[config.mk]
export PLATFORM = ihp-sg13g2
export DESIGN_NAME = pipeline_perf_monitor
export DESIGN_NICKNAME = d
export VERILOG_FILES = /design/src/rtl/pipeline_perf_monitor.sv
export SDC_FILE = /design/constraint.sdc
export NUM_CORES = 1
export LEC_CHECK = 0
export BUFFER_PORTS_ARGS = -buffer_cell sg13g2_buf_2
export CAP_MARGIN = 15
export CORE_MARGIN = 30
export CORE_UTILIZATION = 40
export DETAILED_ROUTE_END_ITERATION = 10
export SLEW_MARGIN = 20
export SYNTH_ARGS = -nofsm -noshare
export SYNTH_HDL_FRONTEND = slang
export SYNTH_SLANG_ARGS = --single-unit
[constraint.sdc]
create_clock -name clk -period 1.6 [get_ports clk]
set_clock_uncertainty 0.2 [all_clocks]
set_input_delay 0.16 -clock clk [delete_from_list [all_inputs] [get_ports clk]]
set_output_delay 0.16 -clock clk [all_outputs]
set_load 0.1 [all_outputs]
[src/rtl/pipeline_perf_monitor.sv]
// Run-control and observability unit for the pipelined processor: event counters,
// halt/timeout detection and a ready/valid trace FIFO of register writebacks.
module pipeline_perf_monitor #(
    parameter int          XLEN       = 32,
    parameter int          CNT_W      = 32,
    parameter int          DEPTH      = 16,
    parameter int          MAX_CYCLES = 500,
    parameter int          DRAIN_CYC  = 4,
    parameter logic [31:0] HALT_INSTR = 32'h0
) (
    input  logic             clk,
    input  logic             reset,
    input  logic             start,
    input  logic [31:0]      instr_if,
    input  logic             pc_write,
    input  logic             flush,
    input  logic [1:0]       forward_a,
    input  logic [1:0]       forward_b,
    input  logic             wb_en,
    input  logic [4:0]       wb_rd,
    input  logic [XLEN-1:0]  wb_data,
    output logic             busy,
    output logic             done,
    output logic             timeout,
    output logic [CNT_W-1:0] cycle_cnt,
    output logic [CNT_W-1:0] fetch_cnt,
    output logic [CNT_W-1:0] stall_cnt,
    output logic [CNT_W-1:0] flush_cnt,
    output logic [CNT_W-1:0] fwd_cnt,
    output logic             trace_valid,
    input  logic             trace_ready,
    output logic [4:0]       trace_rd,
    output logic [XLEN-1:0]  trace_data,
    output logic             overflow,
    output logic [CNT_W-1:0] drop_cnt
);

    localparam int AW = $clog2(DEPTH);
    localparam int CW = AW + 1;
    localparam int DW = $clog2(DRAIN_CYC) + 1;

    typedef enum logic [2:0] {IDLE, RUN, DRAIN, DONE, TIMEOUT} state_t;

    state_t          state, state_next;
    logic [DW-1:0]   drain_cnt;
    logic            start_ok, halt, limit;
    logic [AW-1:0]   wr_ptr, rd_ptr;
    logic [CW-1:0]   count;
    logic [4:0]      mem_rd   [DEPTH];
    logic [XLEN-1:0] mem_data [DEPTH];
    logic            push_req, push_ok, pop, full, drop;

    function automatic logic [CNT_W-1:0] sat_inc(input logic [CNT_W-1:0] v);
        return (&v) ? v : v + CNT_W'(1);
    endfunction

    assign start_ok = start && (state == IDLE || state == DONE || state == TIMEOUT);
    assign halt     = (state == RUN) && (instr_if == HALT_INSTR) && pc_write;
    assign limit    = (state == RUN) && (cycle_cnt == CNT_W'(MAX_CYCLES - 1));

    assign busy    = (state == RUN) || (state == DRAIN);
    assign done    = (state == DONE);
    assign timeout = (state == TIMEOUT);

    // Halt takes priority over the cycle limit when both fire on the same edge.
    always_comb begin
        state_next = state;
        case (state)
            IDLE, DONE, TIMEOUT: if (start) state_next = RUN;
            RUN: begin
                if (halt)       state_next = DRAIN;
                else if (limit) state_next = TIMEOUT;
            end
            DRAIN:   if (drain_cnt == '0) state_next = DONE;
            default: state_next = IDLE;
        endcase
    end

    always_ff @(posedge clk) begin
        if (!reset) state <= IDLE;
        else        state <= state_next;
    end

    always_ff @(posedge clk) begin
        if (!reset)                                drain_cnt <= '0;
        else if (halt)                             drain_cnt <= DW'(DRAIN_CYC - 1);
        else if (state == DRAIN && drain_cnt != '0) drain_cnt <= drain_cnt - DW'(1);
    end

    always_ff @(posedge clk) begin
        if (!reset || start_ok) begin
            cycle_cnt <= '0;
            fetch_cnt <= '0;
            stall_cnt <= '0;
            flush_cnt <= '0;
            fwd_cnt   <= '0;
        end else if (state == RUN) begin
            cycle_cnt <= sat_inc(cycle_cnt);
            if (pc_write) fetch_cnt <= sat_inc(fetch_cnt);
            else          stall_cnt <= sat_inc(stall_cnt);
            if (flush)    flush_cnt <= sat_inc(flush_cnt);
            if (forward_a != 2'b00 || forward_b != 2'b00) fwd_cnt <= sat_inc(fwd_cnt);
        end
    end

    // A push into a full FIFO survives if the head leaves on the same edge.
    assign push_req    = wb_en && (wb_rd != 5'd0) && ((state == RUN) || (state == DRAIN));
    assign trace_valid = (count != '0);
    assign pop         = trace_valid && trace_ready;
    assign full        = (count == CW'(DEPTH));
    assign push_ok     = push_req && (!full || pop);
    assign drop        = push_req && full && !pop;

    always_ff @(posedge clk) begin
        if (push_ok) begin
            mem_rd[wr_ptr]   <= wb_rd;
            mem_data[wr_ptr] <= wb_data;
        end
    end

    always_ff @(posedge clk) begin
        if (!reset || start_ok) begin
            wr_ptr   <= '0;
            rd_ptr   <= '0;
            count    <= '0;
            overflow <= 1'b0;
            drop_cnt <= '0;
        end else begin
            if (push_ok) wr_ptr <= wr_ptr + AW'(1);
            if (pop)     rd_ptr <= rd_ptr + AW'(1);
            case ({push_ok, pop})
                2'b10:   count <= count + CW'(1);
                2'b01:   count <= count - CW'(1);
                default: count <= count;
            endcase
            if (drop) begin
                overflow <= 1'b1;
                drop_cnt <= sat_inc(drop_cnt);
            end
        end
    end

    assign trace_rd   = mem_rd[rd_ptr];
    assign trace_data = mem_data[rd_ptr];

endmodule
Word level (Yosys, flattened, before mapping) --
Memories as Yosys holds them, arrays and structs flattened. A register that Yosys moved wholly into a read port is not among the register bits. Cells that the tools add are included. W data, S select, Z words.
Storage, ports and cells: register bits 212, word-level logic and storage cells 104, bits in writable memories 592, memories 2, input port bits 80
Memory list:
- mem_data | words 16, bits a word 32, rd ports 1, clocked after Yosys merged registers in 1, write ports 1, line 50 | logic [XLEN-1:0] mem_data [DEPTH];
- mem_rd | words 16, bits a word 5, rd ports 1, clocked after Yosys merged registers in 1, write ports 1, line 49 | logic [4:0] mem_rd [DEPTH];
Operators by class: add/subtract/negate cells 11, equal/unequal tests 11, bitwise logic cells 8, multiplexer cells 14, reductions and logical operators 45
Operators by type and width (number):
- $add A32 B1 Y32 const B | 6
- $reduce_and A32 Y1 | 6
- $eq A32 B9 Y1 const B | 1
- $logic_not A32 Y1 | 1
- $mux W4 | 4
- $reduce_and A3 Y1 | 5
- $mux W3 | 4
- $logic_and A1 B1 Y1 | 11
- $pmux W5 S2 | 1
- $reduce_bool A5 Y1 | 2
- $pmux W3 S3 | 1
- $add A4 B1 Y4 const B | 2
- $not A1 Y1 | 8
- $reduce_bool A2 Y1 | 4
- $eq A3 B2 Y1 const B | 2
- $logic_not A3 Y1 | 2
- $logic_or A1 B1 Y1 | 6
- $add A5 B1 Y5 const B | 1
- $eq A5 B5 Y1 const B | 1
- $sub A5 B1 Y5 const B | 1
- $mux W2 | 2
- $reduce_and A2 Y1 | 2
- $eq A3 B1 Y1 const B | 1
- $eq A3 B3 Y1 const B | 1
- 11 further kinds | 14

Depth between registers and ports, before layout --
Gate-level depths: netlist of the first run.
word-level depth 6, mapped depth 11

Worst setup path after synthesis of the first run --
No wires, ideal clock.
path type register -> register, start point register cycle_cnt[23], end point register cycle_cnt[14], clock period less this slack 1959 ps, cell stages (with the launch flop) 11, required time 1282 ps, slack -359 ps, arrival 1640 ps, setup time 118 ps, path through dfrbpq_1 -> buf_4 -> nand4_1 -> buf_2 -> nor4_2 -> buf_4 -> and4_1 -> buf_4 -> buf_8 -> nor3_1 -> mux2_1
Between the ends: word-level cells in the longest chain between the ends 3
RTL lines:
- start: declaration | line 25 | output logic [CNT_W-1:0] cycle_cnt,
- start signal: assignment | line 98 | cycle_cnt <= sat_inc(cycle_cnt);
- $reduce_and A32 Y1 | line 54 | return (&v) ? v : v + CNT_W'(1);
- $not A1 Y1 (no line)
- $reduce_and A2 Y1 (no line)
No other way between the ends. A chain may end at the register's enable or synchronous reset.

Worst setup path in the final report of the first run --
start point register state[1], end point memory mem_data[15][11]
Between the ends: word-level cells in the longest chain between the ends 6, elaborated cells on any way between the ends 7
RTL lines:
- start: declaration | line 44 | state_t state, state_next;
- start signal: assignment | line 81 | else state <= state_next;
- $eq A3 B1 Y1 or $eq A3 B2 Y1 (tied branches) | line 107 | assign push_req = wb_en && (wb_rd != 5'd0) && ((state == RUN) || (state == DRAIN));
- $logic_or A1 B1 Y1 * | line 107
- $logic_and A1 B1 Y1 * | line 107
- $logic_and A1 B1 Y1 * | line 111 | assign push_ok = push_req && (!full || pop);
- $mux W1 * | line 115 | if (push_ok) begin
- $mux W1 (implied by the code) * | line 117 | mem_data[wr_ptr] <= wb_data;
- end: declaration | line 50
Every way passes the cells marked *; elsewhere a longest branch is shown, timed or not.

==> metrics, run 1 <==
CTS Buf Count=118; ANT cells=0; Static Leak=6.34 uW; max cap viols=0; crit end category=flop; largest net degree at the start of global routing=17; drc violations=0; Critical Path AT=roughly 2.0 ns; Mapped Cells=3,146; Final Max Slew Viols=0; Via-to-Cell Ratio=5.76; leading cell type in the layout, fill and taps excluded=tiehi; Placer Congestion=0.515; final-report hold violation count=0; Rows=roughly 110; die width=around 490 microns; CP Data Required Time=1.64 ns; I/O Buffers=313; n_taps=0; vias in the first global route=approximately 30,000; Chip Height=492 microns; Detailed Route Iter0 Violations=1,149; Total Routing Usage GR=7.75%; CTS tree=built; WL/cell=~31 microns; Design Area, Final=between 90,000 and 100,000 sq um; Routed WL=149 mm; post-route ant nets=0; I/O pins=314; ranking of synthesized cells by area=dfrbpq_1 53%, mux2_1 17%, mux4_1 9.4%; max-fanout violation count=1; DP HPWL=between 100 and 150 mm; Pwr Density=521 nW/um^2; Core Box Area=approximately 190,000 sq um; Total Power=51,300 uW; CP Max Fanout=8; Max Buffers Root-to-Sink=3; initial antenna violation count=0; root buf cell=buf_16; Setup Total Neg Slack=-214.52 ns; Hold Crit Class=input port to flop; fin nets=4,802; layout cell share with drive strength beyond 1=around 22%; clock sinks=between 800 and 900; Synth Area per Inst=23.7 sq um; ys flop type=dfrbpq_1; Pre-antenna DRT Iters=5; first-pass GRT wire length=221 mm; sequential-to-total area share from yosys stat=53.0%; outcome=finished with violations; # setup viols final=about 840; htree depth=4; VDD IR-drop max=about 11 mV; max_slew headroom=87.1%; failing checks=max-fanout violations, negative setup slack; RSZ-0062 raised after global routing=true; Area growth, synth to finish=31.8%; worst-skew pair later-pin latency=0.36 ns; Max Clock Freq=0.505 GHz; via count=27,300; top cell type's share of synthesized area=a little over half; initial core utilization=between 40% and 50%; worst setup margin=-0.381 ns; Yosys reg bits=between 800 and 900; Clock transition at path regs=0.03 ns; GRT overflow=0; min Tclk post-route=between 1.5 and 2 ns; Final period util=124%; Yosys warning total=1; cell area after synthesis=74,700 sq um; Die ar.=242,000 sq um; worst slew pin tran=0.324 ns; crit start category=flop; highest-count cells in the layout ignoring fill and taps=808 x tiehi, 680 x mux2_1, 634 x dfrbpq_1, 342 x buf_1, 328 x buf_2; Yosys top cell by area=dfrbpq_1; kind of critical path=flop to flop; synth unique cells=39; Post-DP Area=88,200 sq um
where the power goes:
| group | internal, uW | total [uW] | switching (uW) |
|---|---|---|---|
| registers | 28100 | 28300 | 193 |
| clock network | 11700 | 17800 | 6130 |
| logic | 2660 | 5140 | 2470 |
registers in the layout (all words and copies together) (netlist names), named ones only:
register / cells
cycle_cnt: 32
wr_ptr: 4
drain_cnt: 3
mem_data: 512
overflow: 1
count: 5
state: 3
rd_ptr: 4
fetch_cnt: 32
mem_rd: 80
drop_cnt: 32
fwd_cnt: 32
flush_cnt: 32
stall_cnt: 32
layer usage:
metal	wire length, microns	global-route usage (%)
Metal2	81300	18.9
Metal3	65500	12.6
Metal4	2120	0.0393
Metal5	24	0
cells by family after synthesis:
kind of cell	share of synthesized area, %
muxes	26.0
DFF	53.0
and+or+nand+nor	9.99
buffers and inverters	8.18
AOI/OAI and AO/OA	2.63
xor gates and xnor gates	0.253
other	0.00971
final cells by class:
| type | count | area, sq um |
|---|---|---|
| fillers | 9436 | 87500 |
| flip-flops and latches | 808 | 39900 |
| multi-input cells | 1854 | 29500 |
| repair buffers | 1064 | 17000 |
| tie cells | 808 | 5860 |
| clock buffers | 129 | 5850 |
| inverters | 68 | 370 |
per-stage QoR:
step                      hold WS [ns]  std cells  util (%)  worst slack [ns]
final                           0.0832       4731      52.9            -0.381
after global routing            0.0522       4731      52.9            -0.538
after CTS                      0.00188       4683      52.3            -0.375
after detailed placement        0.0857       4451      47.4            -0.514
after global placement          0.0765       4451      47.4            -0.539
after floorplan                 0.0704       3953         -           -0.0891
path summary, 6_finish.rpt:
| path | slack (ns) | depth (start not counted) | start | to |
|---|---|---|---|---|
| worst max-delay path | -0.38 | 10 | state[1] | mem_data[15][11] |
| worst min-delay path | 0.08 | 7 | instr_if[18] | state[1] |
| worst max register to register | -0.38 | 10 | state[1] | mem_data[15][11] |
| worst min register to register | 0.09 | 2 | overflow | overflow |
repair_timing:
| item | 4_1_cts | 5_1_grt |
|---|---|---|
| setup buffers | 46 | 52 |
| pin swaps | 9 | 3 |
| gates cloned | 0 | 0 |
| setup endpoints to repair | 840 | 847 |
| resized for setup | 149 | 57 |
| hold buffers | 58 | 0 |
| hold endpoints to repair | 535 | 0 |
cell usage after synthesis, types with 4 or more instances:
cell and instances:
nor2_1 155, xnor2_1 8, nand4_1 63, and4_1 29, nor4_1 42, nand3_1 75, and2_1 96, a221oi_1 4
nor3_1 69, nand3b_1 7, a21oi_1 96, a21o_1 7, mux2_1 680, nor3_2 10, mux4_1 185, or2_1 8
nor4_2 8, and3_1 18, o21ai_1 101, buf_4 42, inv_1 68, buf_2 104, or4_1 14, dfrbpq_1 808
or3_1 63, buf_8 39, xor2_1 5, buf_16 42, nor2_2 4, nand2b_1 11, buf_1 188, nor2b_1 14
nand2_1 75
worst max-delay path, stage by stage (launching register included):
cell	delay (ns)
dfrbpq_2	0.18
nand2b_1	0.12
a221oi_1	0.33
buf_2	0.16
and2_2	0.15
buf_8	0.09
nand4_1	0.15
buf_2	0.15
buf_16	0.10
buf_8	0.08
mux2_1	0.13
Power figures use the tool's default switching activity.
==> run 2: changes to the inputs <==
Settings changed: BUFFER_PORTS_ARGS -buffer_cell sg13g2_buf_2 to -buffer_cell sg13g2_buf_1, CORE_ASPECT_RATIO from default to 1.5.
==> run 2 against run 1 <==
The run still ends with max-fanout violations, negative setup slack unresolved. Sequential share of layout area is 0.32 points lower. Register-to-register slack better by 0.14 ns. Final area is 0.81% higher. Critical path type is now flop to output pin. Final cell count is 0.68% higher.
==> metrics, run 2 (synthesis results as in run 1) <==
layout cell share with drive strength beyond 1=20.1% (-2.2 points); post-route ant nets=0 (unchanged); Rows=139 (+22%); GRT overflow=0 (unchanged); initial core utilization=40.4% (+0.18 points); I/O Buffers=313 (unchanged); non-filler instance count after layout=4,763 (+0.68%); vias in the first global route=29,100 (-0.75%); Die ar.=243,000 sq um (+0.44%); Chip Height=589 microns (+20%); pre-CTS setup slack=-0.364 ns (+0.149 ns); highest-count cells in the layout ignoring fill and taps=808 x tiehi, 680 x mux2_1, 632 x dfrbpq_1, 559 x buf_1, 273 x buf_16; DP HPWL=116 mm (+4.1%); die width=413 microns (-16%); first-pass GRT wire length=226 mm (+2.6%); Via-to-Cell Ratio=5.77 (about the same); crit start category=flop; root buf cell=buf_16; CP Max Fanout=8 (unchanged); Critical Path AT=1.52 ns (-0.50 ns); clock sinks=808 (unchanged); dpl cells=4,441 (-0.22%); Routed WL=154 mm (+3.6%); CTS Buf Count=118 (unchanged); Clock transition at path regs=0.03 ns (about the same); Post-DP Area=86,200 sq um (-2.2%); CP Data Required Time=1.24 ns (-0.40 ns); max-fanout violation count=1 (unchanged); Area growth, synth to finish=32.8%; RSZ-0062 raised after global routing=true; Max Buffers Root-to-Sink=3 (unchanged); Biggest register=mem_data; min Tclk post-route=1.88 ns (-0.101 ns); Placer Congestion=0.569 (+10%); Crit path max-delay family=buffers and inverters; Total Power=50,800 uW (-0.89%); Static Leak=6.24 uW (-1.5%); Core Box Area=185,000 sq um (-0.45%); Final Max Slew Viols=0 (unchanged); Final period util=117% (-6.3 points); crit end category=output pin; n_taps=0 (unchanged); max incr delay on CP=0.24 ns (-0.09 ns); Total Routing Usage GR=8.04% (+0.29 points); # setup viols final=696 (-17%); Top cell by count, worst path=buf_16; Pwr Density=512 nW/um^2 (-1.7%); largest registers=mem_data (512), mem_rd (80); WL/cell=32.4 microns (+2.9%); Buf/Inv on CP=5 (unchanged); drc violations=0 (unchanged); kind of critical path=flop to output pin; Pre-antenna DRT Iters=4 (-1); Design Area, Final=99,200 sq um (+0.81%); Slowest cell on crit path=dfrbpq_2; leading cell type in the layout, fill and taps excluded=tiehi; Hold Crit Class=flop to flop; htree depth=4 (unchanged); Largest register FFs=512 (unchanged); failing checks=max-fanout violations, negative setup slack; largest net degree at the start of global routing=17 (unchanged); I/O pins=314 (unchanged); fin nets=4,834 (+0.67%); max_slew headroom=80.1% (-6.9 points); initial antenna violation count=2 (+2); worst slew pin tran=0.498 ns (+0.174 ns); final-report hold violation count=0 (unchanged); outcome=finished with violations; Max Clock Freq=0.532 GHz (+5.4%); via count=27,500 (+0.72%); Detailed Route Iter0 Violations=1,308 (+14%); worst setup margin=-0.279 ns (+0.101 ns); ANT cells=0 (unchanged); Critical Path, Cell by Cell=buf_16, buf_16, buf_16, buf_2, mux4_1, mux4_1, buf_8; max cap viols=0 (unchanged); CTS tree=built; worst-skew pair later-pin latency=0.37 ns (about the same); VDD IR-drop max=12.5 mV (+10%)
[run 2: changes by cell type in the layout (fill, tap and decap cells not counted), moves of 21 or more]
cell / before / now
buf_2: 328 / 120
nor2_1: 151 / 118
buf_8: 127 / 175
nor2_2: 8 / 41
buf_1: 342 / 559
buf_4: 62 / 41
[run 2: final cells by class]
class / instances / area, sq um
inverters: 68 / 370
multi-input cells: 1854 / 29900
fillers: 9312 / 85900
tie cells: 808 / 5860
repair buffers: 1096 / 17300
flip-flops and latches: 808 / 39900
clock buffers: 129 / 5850
[run 2: repair_timing]
item / CTS / global route
setup endpoints to repair: 789 / 848
gates resized for setup: 224 / 302
hold buffers: 57 / 0
pin swaps: 8 / 122
setup buffers: 54 / 101
hold endpoints to repair: 468 / 0
[run 2: metal layers]
layer | track usage, % | vias up | wire, microns
Metal1 | - | 14600 | -
Metal2 | 20.6 | 12500 | 88100
Metal4 | 0.0446 | 6 | 2280
Metal3 | 12.4 | 356 | 63900
Metal5 | 0 | - | 41
[run 2: worst paths after layout]
path         startpoint             end  slack, ns  depth (start not counted)
max                flop  trace_data[24]      -0.28                          7
min            overflow        overflow       0.09                          2
max reg2reg    state[1]    drop_cnt[10]      -0.24                         12
min reg2reg    overflow        overflow       0.09                          2
[run 2: power breakdown]
group	total, uW	switching, uW	internal [uW]
combinational	4660	2430	2230
clock	17800	6150	11700
sequential	28300	196	28100
total	50800	8770	42000
[run 2: stage by stage]
step | utilization, % | hold WS (ns) | TNS, ns
after detailed placement | 46.6 | 0.0816 | -186.34
after floorplan | - | 0.0704 | -4.30
after global routing | 53.6 | 0.0283 | -176.18
after CTS | 52.0 | 0.0235 | -121.36
after global placement | 46.6 | 0.0773 | -157.91
final | 53.6 | 0.0887 | -103.00
[run 2: tightest hold or removal path: stages, from the launching register on]
cell and delay [ns]:
dfrbpq_1 0.17, inv_1 0.04, a21oi_1 0.05
==> run 3: changes to the inputs <==
Settings changed: GPL_ROUTABILITY_DRIVEN from default to 0.
Clock period 1.6 ns to 1.5 ns, I/O delays scaled along.
==> run 3 against run 2 <==
The run still ends with max-fanout violations, negative setup slack unresolved. Clock-buffer cell count stayed put. Critical path depth is 3 higher. Die area stayed put. Final area is 1.1% higher. Sequential share of layout area is 0.44 points lower. Final cell count is 0.73% higher. First-iteration DRC count is 5.7% lower. Via count is 0.44% higher. Setup slack worse by 0.19 ns. Power is 6.4% higher. Largest cell class unchanged. Largest power group unchanged.
==> metrics, run 3 (synthesis results as in run 1) <==
outcome=finished with violations; failing checks=max-fanout violations, negative setup slack; worst slew pin tran=0.474 ns (-0.0244 ns); crit start category=flop; crit end category=flop; CP Max Fanout=5 (-3); max cap viols=0 (unchanged); RR Endpoint=drop_cnt[25]; GRT overflow=0 (unchanged); Multi-input gate area=29,800 sq um (-0.45%); CP endpoint=drop_cnt[25]; Final Max Slew Viols=0 (unchanged); Detailed Route Iter0 Violations=1,234 (-5.7%); fill count=9,259 (-0.57%); Slowest cell on crit path=a221oi_1; Critical Path, Cell by Cell=nand2b_2, a221oi_1, buf_2, buf_2, buf_8, nand4_1, buf_4, buf_8, nor4_2, mux2_1; Routed WL=157 mm (+1.8%); clock sinks=808 (unchanged); post-route ant nets=0 (unchanged); min Tclk post-route=1.97 ns; Total Routing Usage GR=8.17% (+0.13 points); first-pass GRT wire length=230 mm (+1.6%); via count=27,600 (+0.44%); max_slew headroom=81.1% (+0.97 points); max-fanout violation count=1 (unchanged); initial core utilization=40.4% (unchanged); reg-to-reg slack, setup=-0.47 ns (-0.23 ns); worst-skew pair later-pin latency=0.37 ns (about the same); WL Metal2=87.9 mm (-0.21%); I/O pins=314 (unchanged); Biggest register=mem_data; Via-to-Cell Ratio=5.75 (-0.29%); final-report hold violation count=0 (unchanged); vias in the first global route=29,600 (+1.8%); initial antenna violation count=1 (-1); htree depth=4 (unchanged); kind of critical path=flop to flop; Die ar.=243,000 sq um (unchanged); highest-count cells in the layout ignoring fill and taps=808 x tiehi, 680 x mux2_1, 632 x dfrbpq_1, 505 x buf_1, 291 x buf_16; DR WL Metal3=66.7 mm (+4.4%); FF+latch area=39,900 sq um (unchanged); Max Buffers Root-to-Sink=3 (unchanged); Top Layer Used=Metal5; worst setup margin=-0.466 ns (-0.187 ns); RSZ-0062 raised after global routing=true; Hold Crit Class=input port to flop; leading cell type in the layout, fill and taps excluded=tiehi; Area growth, synth to finish=34.3%; Max Clock Freq=0.509 GHz; CTS tree=built; fin nets=4,869 (+0.72%); Pwr Density=539 nW/um^2 (+5.3%); Rows=139 (unchanged); VDD IR-drop max=11.4 mV (-9.2%); root buf cell=buf_16; WL/cell=32.7 microns (+1.0%); CTS Buf Count=118 (unchanged); ANT cells=0 (unchanged); # setup viols final=830 (+19%); I/O Buffers=313 (unchanged); drc violations=0 (unchanged); Final Util=54.2% (+0.59 points); Chip Height=589 microns (unchanged); R2R depth=10 (-2); FF-to-FF Start=state[0]; Largest register FFs=512 (unchanged); max incr delay on CP=0.29 ns (+0.05 ns); DP HPWL=116 mm (-0.24%); Pre-antenna DRT Iters=5 (+1); Clock transition at path regs=0.02 ns (about the same); Core Box Area=185,000 sq um (unchanged); n_taps=0 (unchanged); largest net degree at the start of global routing=17 (unchanged); largest registers=mem_data (512), mem_rd (80); Crit. Startpoint=state[0]; CP Data Required Time=1.54 ns (+0.30 ns); Critical Path AT=2.01 ns (+0.49 ns); hold slack=0.0819 ns (-0.00683 ns); Final period util=131%; layout cell share with drive strength beyond 1=21.1% (+0.96 points); die width=413 microns (unchanged); Detail Route Metal4 WL=2.32 mm (+1.9%); Static Leak=6.20 uW (-0.64%)
[run 3: cell types whose count changed in the layout (fill, tap and decap cells not counted), sizes merged]
cell	change
buf	+35
[run 3: stage by stage]
stage	area (sq um)	total power, uW	instances	worst slack (ns)	TNS (ns)
after global placement	87100	34900	4485	-0.592	-332.30
after floorplan	82200	33300	3953	-0.189	-62.80
after CTS	98700	54200	4762	-0.483	-264.14
final	100000	54100	4798	-0.466	-279.73
after detailed placement	87100	34900	4485	-0.588	-334.96
after global routing	100000	55400	4798	-0.620	-369.22
[run 3: power breakdown]
part | switching (uW) | internal (uW)
registers | 206 | 30000
logic | 2550 | 2290
clock network | 6550 | 12500
total | 9310 | 44700
[run 3: area by class of cell]
type                    count  area share, %
tie cells                 808           5.85
clock buffers             129           5.83
multi-input cells        1854           29.7
flip-flops and latches    808           39.8
repair buffers           1131           18.5
inverters                  68          0.369
[run 3: metal layers]
layer / global-route usage, % / up-vias
Metal1: - / 14600
Metal2: 20.6 / 12600
Metal3: 12.8 / 385
Metal4: 0.0651 / 8
Metal5: 0 / -
[run 3: worst min-delay path by stage]
stage | start | to | slack, ns | cells past startpoint
3_3_place_gp | cycle_cnt[7] | cycle_cnt[7] | 0.07 | 1
6_report | instr_if[0] | state[1] | 0.08 | 7
3_5_place_dp | drain_cnt[2] | drain_cnt[2] | 0.09 | 1
4_1_cts | instr_if[0] | state[1] | 0.001 | 7
2_1_floorplan | drain_cnt[2] | drain_cnt[2] | 0.07 | 1
5_1_grt | wb_rd[0] | mem_rd[2][0] | 0.03 | 4
[run 3: worst max-delay path: cells and delay by family, from the launching register on]
| family | cells | cell delay (ns) |
|---|---|---|
| flops | 1 | 0.19 |
| simple gates | 3 | 0.41 |
| mux | 1 | 0.20 |
| compound gates | 1 | 0.29 |
| buf+inv | 5 | 0.55 |
[run 3: repair_timing]
action | 4_1_cts | 5_1_grt
endpoints found under the hold margin | 503 | 0
endpoints found under the setup margin | 860 | 858
setup buffers | 96 | 43
gates resized for setup | 392 | 107
pin swaps | 72 | 15
hold buffers | 57 | 0
